===== src/rtl/alu_muldiv_seq.sv =====
// alu_muldiv_seq: 16-iteration shift-add multiply / restoring divide sequencer driving a shared 16-bit ALU
module alu_muldiv_seq #(
  parameter logic [2:0] ALU_ADD = 3'd0,
  parameter logic [2:0] ALU_SUB = 3'd1
) (
  input  logic        clk,
  input  logic        reset,
  input  logic        start,
  input  logic        op,
  input  logic [15:0] a,
  input  logic [15:0] b,
  output logic        busy,
  output logic        done,
  output logic        err,
  output logic [15:0] result_lo,
  output logic [15:0] result_hi,
  output logic [15:0] alu_a,
  output logic [15:0] alu_b,
  output logic [2:0]  alu_s,
  input  logic [15:0] alu_r,
  input  logic        alu_lt
);
  typedef enum logic [1:0] {IDLE, RUN, DONE} state_t;
  state_t state, state_n;
  logic [15:0] acc, mcand, mplier, rem, dq, divisor;
  logic [15:0] shifted, acc_n, rem_n, dq_n;
  logic [3:0] count;
  logic op_q, accept, div0, last, take;
  always_comb begin
    accept = start && state != RUN;
    div0 = op && b == 16'd0;
    last = count == 4'd15;
    shifted = {rem[14:0], dq[15]};
    // rem[15] set means the true 17-bit partial remainder exceeds any divisor
    take = rem[15] | ~alu_lt;
    acc_n = mplier[0] ? alu_r : acc;
    rem_n = take ? alu_r : shifted;
    dq_n = {dq[14:0], take};
    state_n = state == RUN ? (last ? DONE : RUN) : accept ? (div0 ? DONE : RUN) : IDLE;
    busy = state == RUN;
    done = state == DONE;
    alu_a = busy ? (op_q ? shifted : acc) : 16'd0;
    alu_b = busy ? (op_q ? divisor : mcand) : 16'd0;
    alu_s = busy && op_q ? ALU_SUB : ALU_ADD;
  end
  always_ff @(posedge clk) begin
    if (reset) state <= IDLE;
    else state <= state_n;
  end
  always_ff @(posedge clk) begin
    if (reset) begin
      acc <= '0;
      mcand <= '0;
      mplier <= '0;
      rem <= '0;
      dq <= '0;
      divisor <= '0;
      count <= '0;
      op_q <= 1'b0;
      err <= 1'b0;
      result_lo <= '0;
      result_hi <= '0;
    end else if (accept) begin
      acc <= '0;
      mcand <= a;
      mplier <= b;
      rem <= '0;
      dq <= a;
      divisor <= b;
      count <= '0;
      op_q <= op;
      err <= div0;
      if (div0) begin
        result_lo <= 16'hFFFF;
        result_hi <= a;
      end
    end else if (busy) begin
      count <= count + 4'd1;
      if (op_q) begin
        rem <= rem_n;
        dq <= dq_n;
      end else begin
        acc <= acc_n;
        mcand <= mcand << 1;
        mplier <= mplier >> 1;
      end
      if (last) begin
        result_lo <= op_q ? dq_n : acc_n;
        result_hi <= op_q ? rem_n : 16'd0;
      end
    end
  end
endmodule


===== config.mk =====
export PLATFORM = ihp-sg13g2
export DESIGN_NAME = alu_muldiv_seq
export DESIGN_NICKNAME = d
export VERILOG_FILES = /design/src/rtl/alu_muldiv_seq.sv
export SDC_FILE = /design/constraint.sdc
export NUM_CORES = 1
export LEC_CHECK = 0
export ABC_AREA = 1
export ABC_CLOCK_PERIOD_IN_PS = 2570
export BUFFER_PORTS_ARGS = -buffer_cell sg13g2_buf_2
export CORE_MARGIN = 22
export CORE_UTILIZATION = 44
export CTS_BUF_LIST = sg13g2_buf_2 sg13g2_buf_4 sg13g2_buf_8
export CTS_CLUSTER_DIAMETER = 30
export DETAILED_ROUTE_END_ITERATION = 10
export GPL_TIMING_DRIVEN = 0
export HOLD_SLACK_MARGIN = 0.15
export PLACE_DENSITY = 0.65
export SLEW_MARGIN = 20
export SYNTH_ARGS = -nofsm -noshare
export SYNTH_HDL_FRONTEND = slang
export SYNTH_SLANG_ARGS = --single-unit

===== constraint.sdc =====
create_clock -name clk -period 2.57 [get_ports clk]
set_input_delay 0.6425 -clock clk [delete_from_list [all_inputs] [get_ports clk]]
set_output_delay 0.6425 -clock clk [all_outputs]
set_load 0.01 [all_outputs]

==> impl_metrics.env, run 1 <==
export IMPL_ys_seq_area_frac=0.5023
export IMPL_outcome="finished with violations"
export IMPL_period_needed_ns=2.341
export IMPL_whs_ns=0.2974
export IMPL_critPathBufInv=7
export IMPL_hpwlAfterDp_mm=29.23
export IMPL_tightest_slew_ns=0.2852
export IMPL_design_power_total_mw=5.947
export IMPL_skew_ns=0.006921
export IMPL_final_nets=1352
export IMPL_place_ws_ns=0.3134
export IMPL_num_antenna_cells=0
export IMPL_final_cell_area_sq_um=17020
export IMPL_fin_util=0.5775
export IMPL_fill_cells=1704
export IMPL_crit_chain="inv_2, nor2_2, inv_2, nor2_2, buf_2, buf_2, buf_1, buf_2, nand2_1, o21ai_1, buf_2"
export IMPL_hold_path_class="register to register"
export IMPL_die_area_sq_um=47360
export IMPL_overflow=0
export IMPL_crit_top_cell="buf_2"
export IMPL_crit_family="buffers and inverters"
export IMPL_synth_most_common_cell="nand2_1"
export IMPL_area_growth_pct=28.34
export IMPL_cts_root_buf="buf_8"
export IMPL_end_kind="output pin"
export IMPL_dpl_cell_area_sq_um=15800
export IMPL_drv_fanout=1
export IMPL_numCtsBuffers=49
export IMPL_cp_start_kind="register"
export IMPL_drt_total_wl_mm=35.83
export IMPL_design_portCount=123
export IMPL_rows=45
export IMPL_critPathArrivalTime_ns=1.70
export IMPL_fin_cells=1305
export IMPL_metal4_length_mm=2.394
export IMPL_p_leak_nw=853.1
export IMPL_netlist_area_sq_um=13260
export IMPL_relSlewSlack=0.8862
export IMPL_finalSetupTns_ns=0
export IMPL_clk_path_buf_depth=3
export IMPL_violations="max-fanout violations"
export IMPL_io_buffers=119
export IMPL_gp_congestion=0.5662
export IMPL_yosysWarnings=1
export IMPL_grt_max_degree=17
export IMPL_timing_final_ws_setup_ns=0.2292
export IMPL_ant_nets=0
export IMPL_nWellTaps=0
export IMPL_drt_iter0_markers=455
export IMPL_metal3_length_mm=16.51
export IMPL_grt_pass1_vias=7517
export IMPL_yosysTopAreaCell="dfrbpq_1"
export IMPL_max_stage_delay_ns=0.19
export IMPL_syn_area_per_cell_sq_um=14.32
export IMPL_htree_levels=5
export IMPL_viasPerCell=5.651
export IMPL_synth_area_top_cells="dfrbpq_1 50%, a21oi_1 11%, nand2_1 11%"
export IMPL_clk_latency_ns=0.30
export IMPL_core_sq_um=29470
export IMPL_finalHoldViolCount=0
export IMPL_grtUsageTotal=0.1003
export IMPL_vias=7374
export IMPL_synth_top_area_frac=0.5023
export IMPL_grt_setup_unrepaired="false"
export IMPL_routed_top_layer="Metal5"
export IMPL_tritoncts="done"
export IMPL_max_freq_mhz=427.2
export IMPL_fp_dieH_microns=217.6
export IMPL_firstDrtPassIters=5
export IMPL_synthTopCellsByCount="198 x nand2_1, 161 x a21oi_1, 136 x dfrbpq_1, 86 x o21ai_1, 62 x nor2_1"
export IMPL_slowest_stage="dfrbpq_1"
export IMPL_drive_gt1_frac=0.1648
export IMPL_start_util=0.4500
export IMPL_drc=0
export IMPL_dieWidth_microns=217.6
export IMPL_slew_violations=0
export IMPL_synth_main_ff_cell="dfrbpq_1"
export IMPL_wire_per_inst_microns=27.45
export IMPL_ys_ff_latch=136
export IMPL_clk_pin_slew_ns=0.02
export IMPL_dpl_cell_count=1246
export IMPL_grt_pass1_wl_mm=53.19
export IMPL_clock_sinks=136
export IMPL_holdBufCountCts=0
export IMPL_worst_path_max_fanout=8
export IMPL_power_density_nw_per_um2=349.4
export IMPL_post_route_period_util=0.9108
export IMPL_setup_viol=0
export IMPL_vdd_ir_drop_max_mv=6.223
export IMPL_wl_metal2_mm=16.80
export IMPL_critPathKind="register to output pin"
export IMPL_synth_cells=926
export IMPL_cap_violations=0
export IMPL_synth_distinct_cells=24
export IMPL_required_ns=1.93
export IMPL_antenna_found_initial=0
[worst paths after layout]
check               start            end  slack, ns  cells after the start
max              state[0]       alu_a[2]       0.23                     11
min          result_hi[3]   result_hi[3]       0.30                      2
max reg2reg      state[0]  result_lo[11]       0.78                     14
min reg2reg  result_hi[3]   result_hi[3]       0.30                      2
[cells in the final DEF, fill, tap and decap left out, drive strengths merged]
master  instances
tiehi         136
dfrbpq        136
nand3          17
nand2b         13
a21o           14
tielo           2
and2            1
nand2         200
xnor2           1
nor2b          51
a21oi         161
nor2           69
nor3            4
inv            73
buf           307
and3            2
nand4          32
o21ai          86
[flip-flops by register name (all words and copies together) (netlist names)]
name       cells
state          2
result_hi     16
mcand         16
count          4
mplier        16
err            1
dq            16
rem           16
divisor       16
op_q           1
result_lo     16
acc           16
[cell families (layout without fill, tap and decap cells)]
| group | count (synthesis) | count (layout) | synth area share |
|---|---|---|---|
| buf+inv | 137 | 380 | 0.07647 |
| xor+xnor | 1 | 1 | 0.001094 |
| simple gates | 389 | 389 | 0.2367 |
| flops | 136 | 136 | 0.5023 |
| compound gates | 261 | 261 | 0.1824 |
| other cells | 2 | 138 | 0.001094 |
[worst register-to-register path: cells and delay by family, from the launching register on]
family                 cells  stage delay [ns]
buffers and inverters      6             0.74
DFF                        1             0.19
and+or+nand+nor            8             0.74
[layout make-up]
cell class                 instances  area, sq um  area share
multi-input combinational        651         5572      0.3273
clock inverter                     8        43.55    0.002558
timing repair buffer             186         1573     0.09241
clock buffer                      49         1156     0.06790
inverter                          65        364.7     0.02142
sequential                       136         6662      0.3914
buffer                            72        649.6     0.03816
tie                              138         1002     0.05884
[timing repair]
action / CTS / global route
endpoints found under the setup margin: 2 / 13
setup buffers: 0 / 2
gates resized for setup: 1 / 3
pin swaps: 0 / 1
[report_power, final]
part	switching, mW	internal [mW]
Clock	0.716	1.40
Combinational	0.447	0.258
Sequential	0.0522	3.07
Total	1.22	4.73
[per-layer routing]
metal	vias up	global-route usage
Metal5	-	0.0009486
Metal4	13	0.008466
Metal3	287	0.1648
Metal2	3300	0.2353
Metal1	3774	-
Power figures use the tool's default switching activity.
==> run 2: changes to the inputs <==
--- a/config.mk
+++ b/config.mk
@@ -6,17 +6,16 @@
 export NUM_CORES = 1
 export LEC_CHECK = 0
 export ABC_AREA = 1
-export ABC_CLOCK_PERIOD_IN_PS = 2570
+export ABC_CLOCK_PERIOD_IN_PS = 2900
 export BUFFER_PORTS_ARGS = -buffer_cell sg13g2_buf_2
 export CORE_MARGIN = 22
 export CORE_UTILIZATION = 44
 export CTS_BUF_LIST = sg13g2_buf_2 sg13g2_buf_4 sg13g2_buf_8
 export CTS_CLUSTER_DIAMETER = 30
 export DETAILED_ROUTE_END_ITERATION = 10
-export GPL_TIMING_DRIVEN = 0
 export HOLD_SLACK_MARGIN = 0.15
 export PLACE_DENSITY = 0.65
-export SLEW_MARGIN = 20
+export SLEW_MARGIN = 5
 export SYNTH_ARGS = -nofsm -noshare
 export SYNTH_HDL_FRONTEND = slang
 export SYNTH_SLANG_ARGS = --single-unit
==> constraint.sdc (replaced) <==
create_clock -name clk -period 2.9 [get_ports clk]
set_input_delay 0.725 -clock clk [delete_from_list [all_inputs] [get_ports clk]]
set_output_delay 0.725 -clock clk [all_outputs]
set_load 0.01 [all_outputs]
==> run 2 against run 1 <==
Design area shrank 2.5%; count of clock-buffer cells in the layout did not move; clock power down 12%; routed wire length down 11%; critical path depth shrank 1; flip-flop and latch count unchanged; the run still ends with max-fanout violations unresolved; clock skew grew 0.0027 ns; combinational power down 19%; hold slack about the same; global-route usage shrank 1.0 points; via count shrank 6.5%; critical endpoint is now alu_b[6].
==> impl_metrics.env, run 2 (synthesized netlist as in run 1, its figures left out) <==
export IMPL_outcome="finished with violations"
export IMPL_violations="max-fanout violations"
export IMPL_nWellTaps=0
export IMPL_reg2regPathDepth=8
export IMPL_metal4_length_microns=714
export IMPL_vdd_ir_drop_max_mv=5.905
export IMPL_htree_levels=5
export IMPL_area_growth_pct=25.16
export IMPL_grt_max_degree=17
export IMPL_r2r_end="divisor[15]"
export IMPL_skew_ns=0.009611
export IMPL_place_ws_ns=0.7009
export IMPL_die_area_sq_um=47360
export IMPL_vias=6898
export IMPL_hpwlAfterDp_mm=26.11
export IMPL_end_kind="output pin"
export IMPL_drt_iter0_markers=305
export IMPL_multi_input_area_sq_um=5572
export IMPL_viasPerCell=5.453
export IMPL_finalSetupTns_ns=0
export IMPL_crit_top_cell="buf_1"
export IMPL_start_util=0.4500
export IMPL_core_sq_um=29470
export IMPL_dieWidth_microns=217.6
export IMPL_drt_total_wl_mm=32.02
export IMPL_fp_dieH_microns=217.6
export IMPL_crit_family="buffers and inverters"
export IMPL_wl_metal2_mm=16.52
export IMPL_startpoint="state[0]"
export IMPL_r2r_start="state[0]"
export IMPL_drc=0
export IMPL_cap_violations=0
export IMPL_hold_path_class="register to register"
export IMPL_mostFrequentLayoutCells="198 x nand2_1, 161 x a21oi_1, 136 x dfrbpq_1, 136 x tiehi, 120 x buf_2"
export IMPL_critPathBufInv=6
export IMPL_firstDrtPassIters=4
export IMPL_setup_worst_path_end="alu_b[6]"
export IMPL_slew_violations=0
export IMPL_crit_chain="inv_2, nor2_2, inv_2, nor2_1, buf_1, buf_1, buf_1, nand2_1, o21ai_1, buf_2"
export IMPL_holdBufCountCts=0
export IMPL_drv_fanout=1
export IMPL_p_leak_nw=867.2
export IMPL_critPathArrivalTime_ns=1.79
export IMPL_worst_path_max_fanout=7
export IMPL_tightest_slew_ns=0.3402
export IMPL_clk_pin_slew_ns=0.02
export IMPL_cp_start_kind="register"
export IMPL_fill_cells=1747
export IMPL_grt_pass1_wl_mm=48.48
export IMPL_design_power_total_mw=5.210
export IMPL_critPathKind="register to output pin"
export IMPL_clk_latency_ns=0.31
export IMPL_gp_congestion=0.5756
export IMPL_slowest_stage="nor2_1"
export IMPL_period_needed_ns=2.514
export IMPL_num_antenna_cells=0
export IMPL_drive_gt1_frac=0.1455
export IMPL_power_density_nw_per_um2=313.9
export IMPL_path_depth=10
export IMPL_design_portCount=123
export IMPL_metal3_length_mm=14.79
export IMPL_final_nets=1312
export IMPL_io_buffers=120
export IMPL_clk_path_buf_depth=3
export IMPL_post_cts_setup_buffer_count=0
export IMPL_reg2reg_slack_ns=1.15
export IMPL_max_stage_delay_ns=0.22
export IMPL_finalHoldViolCount=0
export IMPL_rows=45
export IMPL_ant_nets=0
export IMPL_tritoncts="done"
export IMPL_cts_root_buf="buf_8"
export IMPL_relSlewSlack=0.8643
export IMPL_post_route_period_util=0.8667
export IMPL_cts_repair_resized=0
export IMPL_wire_per_inst_microns=25.31
export IMPL_grt_pass1_vias=7239
export IMPL_timing_final_ws_setup_ns=0.3865
export IMPL_max_freq_mhz=397.8
export IMPL_required_ns=2.17
export IMPL_numCtsBuffers=49
export IMPL_setup_viol=0
export IMPL_grtUsageTotal=0.09022
export IMPL_clock_sinks=136
export IMPL_overflow=0
export IMPL_antenna_found_initial=0
export IMPL_grt_setup_unrepaired="false"
export IMPL_final_common_cell="nand2_1"
export IMPL_regArea_sq_um=6662
==> run 2: cell count changes in the layout (fill, tap and decap cells not counted) <==
cell / change
buf_2: -22
buf_1: -9
buf_8: -3
buf_4: -6
==> run 2: metrics by stage <==
| step | std cells | area, sq um | util | hold WS [ns] |
|---|---|---|---|---|
| 2_1_floorplan | 1062 | 14250 | - | 0.2789 |
| 3_3_place_gp | 1208 | 15400 | 0.5225 | 0.2878 |
| 3_5_place_dp | 1208 | 15400 | 0.5225 | 0.2931 |
| 4_1_cts | 1265 | 16600 | 0.5632 | 0.3007 |
| 5_1_grt | 1265 | 16600 | 0.5632 | 0.3149 |
| 6_report | 1265 | 16600 | 0.5632 | 0.2972 |
==> run 2: metal layers <==
metal	GRT usage	part of all wire
Metal2	0.2196	0.52
Metal3	0.1477	0.46
Metal4	0.001489	0.022
Metal5	0	0
==> run 2: layout make-up <==
cell class,instances,share of cell area
inverter,65,0.02197
clock buffer,49,0.06963
timing repair buffer,218,0.1084
multi-input combinational,651,0.3357
clock inverter,8,0.002623
sequential,136,0.4014
tie,138,0.06033
==> run 2: worst min-delay path by stage <==
stage	end	slack (ns)	start	cells past startpoint
after floorplan	divisor[0]	0.28	divisor[0]	2
final	result_lo[12]	0.30	result_lo[12]	2
after global routing	divisor[7]	0.31	divisor[7]	2
after global placement	mplier[6]	0.29	mplier[7]	2
after CTS	mplier[3]	0.30	mplier[4]	2
after detailed placement	mplier[6]	0.29	mplier[7]	2
==> run 2: where the power goes <==
group,switching (mW),total (mW),internal [mW]
Combinational,0.366,0.568,0.202
Clock,0.629,1.87,1.24
Sequential,0.0495,2.77,2.72
==> run 2: worst reg2reg max path, delay by kind of cell, from the launching register on <==
kind	cells	stage delay (ns)
buf+inv	4	0.65
flops	1	0.19
simple gates	3	0.66
compound gates	1	0.12
==> run 3: changes to the inputs <==
--- a/config.mk
+++ b/config.mk
@@ -6,7 +6,7 @@
 export NUM_CORES = 1
 export LEC_CHECK = 0
 export ABC_AREA = 1
-export ABC_CLOCK_PERIOD_IN_PS = 2900
+export ABC_CLOCK_PERIOD_IN_PS = 2100
 export BUFFER_PORTS_ARGS = -buffer_cell sg13g2_buf_2
 export CORE_MARGIN = 22
 export CORE_UTILIZATION = 44
@@ -14,7 +14,7 @@
 export CTS_CLUSTER_DIAMETER = 30
 export DETAILED_ROUTE_END_ITERATION = 10
 export HOLD_SLACK_MARGIN = 0.15
-export PLACE_DENSITY = 0.65
+export PLACE_DENSITY = 0.68
 export SLEW_MARGIN = 5
 export SYNTH_ARGS = -nofsm -noshare
 export SYNTH_HDL_FRONTEND = slang
==> constraint.sdc (replaced) <==
create_clock -name clk -period 2.1 [get_ports clk]
set_input_delay 0.525 -clock clk [delete_from_list [all_inputs] [get_ports clk]]
set_output_delay 0.525 -clock clk [all_outputs]
set_load 0.01 [all_outputs]
==> run 3 against run 2 <==
The flow still finishes with violations (max-fanout violations); global-route usage is 0.083 points lower; critical endpoint is now alu_b[3]; combinational power up 39%; hold slack about the same; flip-flop and latch count unchanged.
==> impl_metrics.env, run 3 (synthesized netlist as in run 1, its figures left out) <==
export IMPL_outcome="finished with violations"
export IMPL_violations="max-fanout violations"
export IMPL_drt_total_wl_mm=32.02
export IMPL_drc=0
export IMPL_worst_path_max_fanout=8
export IMPL_grt_pass1_vias=7177
export IMPL_drt_iter0_markers=474
export IMPL_dpl_cell_count=1219
export IMPL_holdBufCountCts=0
export IMPL_clk_pin_slew_ns=0.02
export IMPL_grt_max_degree=17
export IMPL_tritoncts="done"
export IMPL_grt_pass1_wl_mm=48.30
export IMPL_critPathArrivalTime_ns=1.44
export IMPL_setup_viol=0
export IMPL_clock_sinks=136
export IMPL_drive_gt1_frac=0.1489
export IMPL_p_clk_frac=0.357
export IMPL_hpwlAfterDp_mm=25.99
export IMPL_cap_violations=0
export IMPL_ant_nets=0
export IMPL_wire_per_inst_microns=25.09
export IMPL_power_density_nw_per_um2=430.4
export IMPL_io_buffers=120
export IMPL_numCtsBuffers=49
export IMPL_required_ns=1.57
export IMPL_relSlewSlack=0.8660
export IMPL_htree_levels=5
export IMPL_design_portCount=123
export IMPL_sequentialPowerShare=0.533
export IMPL_finalHoldViolCount=0
export IMPL_clk_latency_ns=0.31
export IMPL_num_antenna_cells=0
export IMPL_rows=45
export IMPL_critPathKind="register to output pin"
export IMPL_cp_start_kind="register"
export IMPL_final_common_cell="nand2_1"
export IMPL_area_growth_pct=25.84
export IMPL_grt_setup_unrepaired="false"
export IMPL_finalSetupTns_ns=0
export IMPL_max_freq_mhz=509.0
export IMPL_hold_path_class="register to register"
export IMPL_viasPerCell=5.577
export IMPL_overflow=0
export IMPL_grtUsageTotal=0.08938
export IMPL_final_nets=1323
export IMPL_p_leak_nw=870.5
export IMPL_combPwrFrac=0.110
export IMPL_fin_cells=1276
export IMPL_gp_congestion=0.5620
export IMPL_start_util=0.4500
export IMPL_antenna_found_initial=0
export IMPL_firstDrtPassIters=5
export IMPL_p_int_mw=5.758
export IMPL_vdd_ir_drop_max_mv=6.919
export IMPL_vias=7116
export IMPL_post_route_period_util=0.9356
export IMPL_skew_ns=0.01123
export IMPL_mostFrequentLayoutCells="198 x nand2_1, 161 x a21oi_1, 136 x dfrbpq_1, 136 x tiehi, 126 x buf_2"
export IMPL_p_switching_mw=1.425
export IMPL_clk_path_buf_depth=3
export IMPL_slew_violations=0
export IMPL_drv_fanout=1
export IMPL_nWellTaps=0
export IMPL_core_sq_um=29470
export IMPL_cts_root_buf="buf_8"
export IMPL_tightest_slew_ns=0.3361
export IMPL_swShare=0.1984
export IMPL_die_area_sq_um=47360
export IMPL_period_needed_ns=1.965
export IMPL_end_kind="output pin"
export IMPL_dieWidth_microns=217.6
export IMPL_fp_dieH_microns=217.6
[run 3: cell type report]
class	instances	area [sq um]
clock buffers	49	1156
clock inverters	8	43.55
fillers	1724	12780
inverters	65	364.7
multi-input cells	651	5572
flip-flops and latches	136	6662
tie cells	138	1002
repair buffers	229	1891
[run 3: metal layers]
metal	part of all wire	track usage	vias up	routed length, microns
Metal4	0.039	0.004000	2	1235
Metal5	0.000062	0	-	2
Metal3	0.46	0.1492	186	14850
Metal2	0.50	0.2114	3213	15930
Metal1	-	-	3715	-
[run 3: worst max-delay path, cell delays in order, from the launching register on]
cell	delay [ns]
dfrbpq_1	0.19
inv_2	0.03
nor2_2	0.08
inv_2	0.09
nor2_1	0.09
buf_1	0.19
buf_2	0.19
nand2_1	0.09
o21ai_1	0.06
buf_2	0.12
[run 3: worst paths after layout]
kind / cells after the start / slack (ns) / startpoint / to
hold reg to reg: 2 / 0.30 / result_hi[10] / result_hi[10]
hold / removal: 2 / 0.30 / result_hi[10] / result_hi[10]
setup reg to reg: 12 / 0.41 / state[0] / dq[1]
setup / recovery: 9 / 0.14 / state[0] / alu_b[3]
[run 3: power groups by stage]
stage          logic, mW  clock network (mW)  registers, mW
2_1_floorplan      0.491                   0           3.85
5_1_grt            0.885                2.71           3.84
3_5_place_dp       0.782                   0           3.86
3_3_place_gp       0.778                   0           3.85
6_report           0.790                2.57           3.83
4_1_cts            0.787                2.58           3.83
[run 3: through the flow]
stage	utilization	hold WS, ns	setup slack [ns]	power [mW]	area [sq um]
after floorplan	-	0.2789	0.6861	4.337	14250
after global placement	0.5255	0.2898	0.3149	4.631	15490
after detailed placement	0.5255	0.2911	0.2974	4.638	15490
after CTS	0.5661	0.2986	0.05792	7.201	16690
after global routing	0.5663	0.3105	0.0004019	7.436	16690
final	0.5663	0.2975	0.1353	7.184	16690
[run 3: timing repair]
item | in CTS | in global routing
setup buffers | 0 | 0
gates resized for setup | 0 | 2
endpoints found under the setup margin | 0 | 6
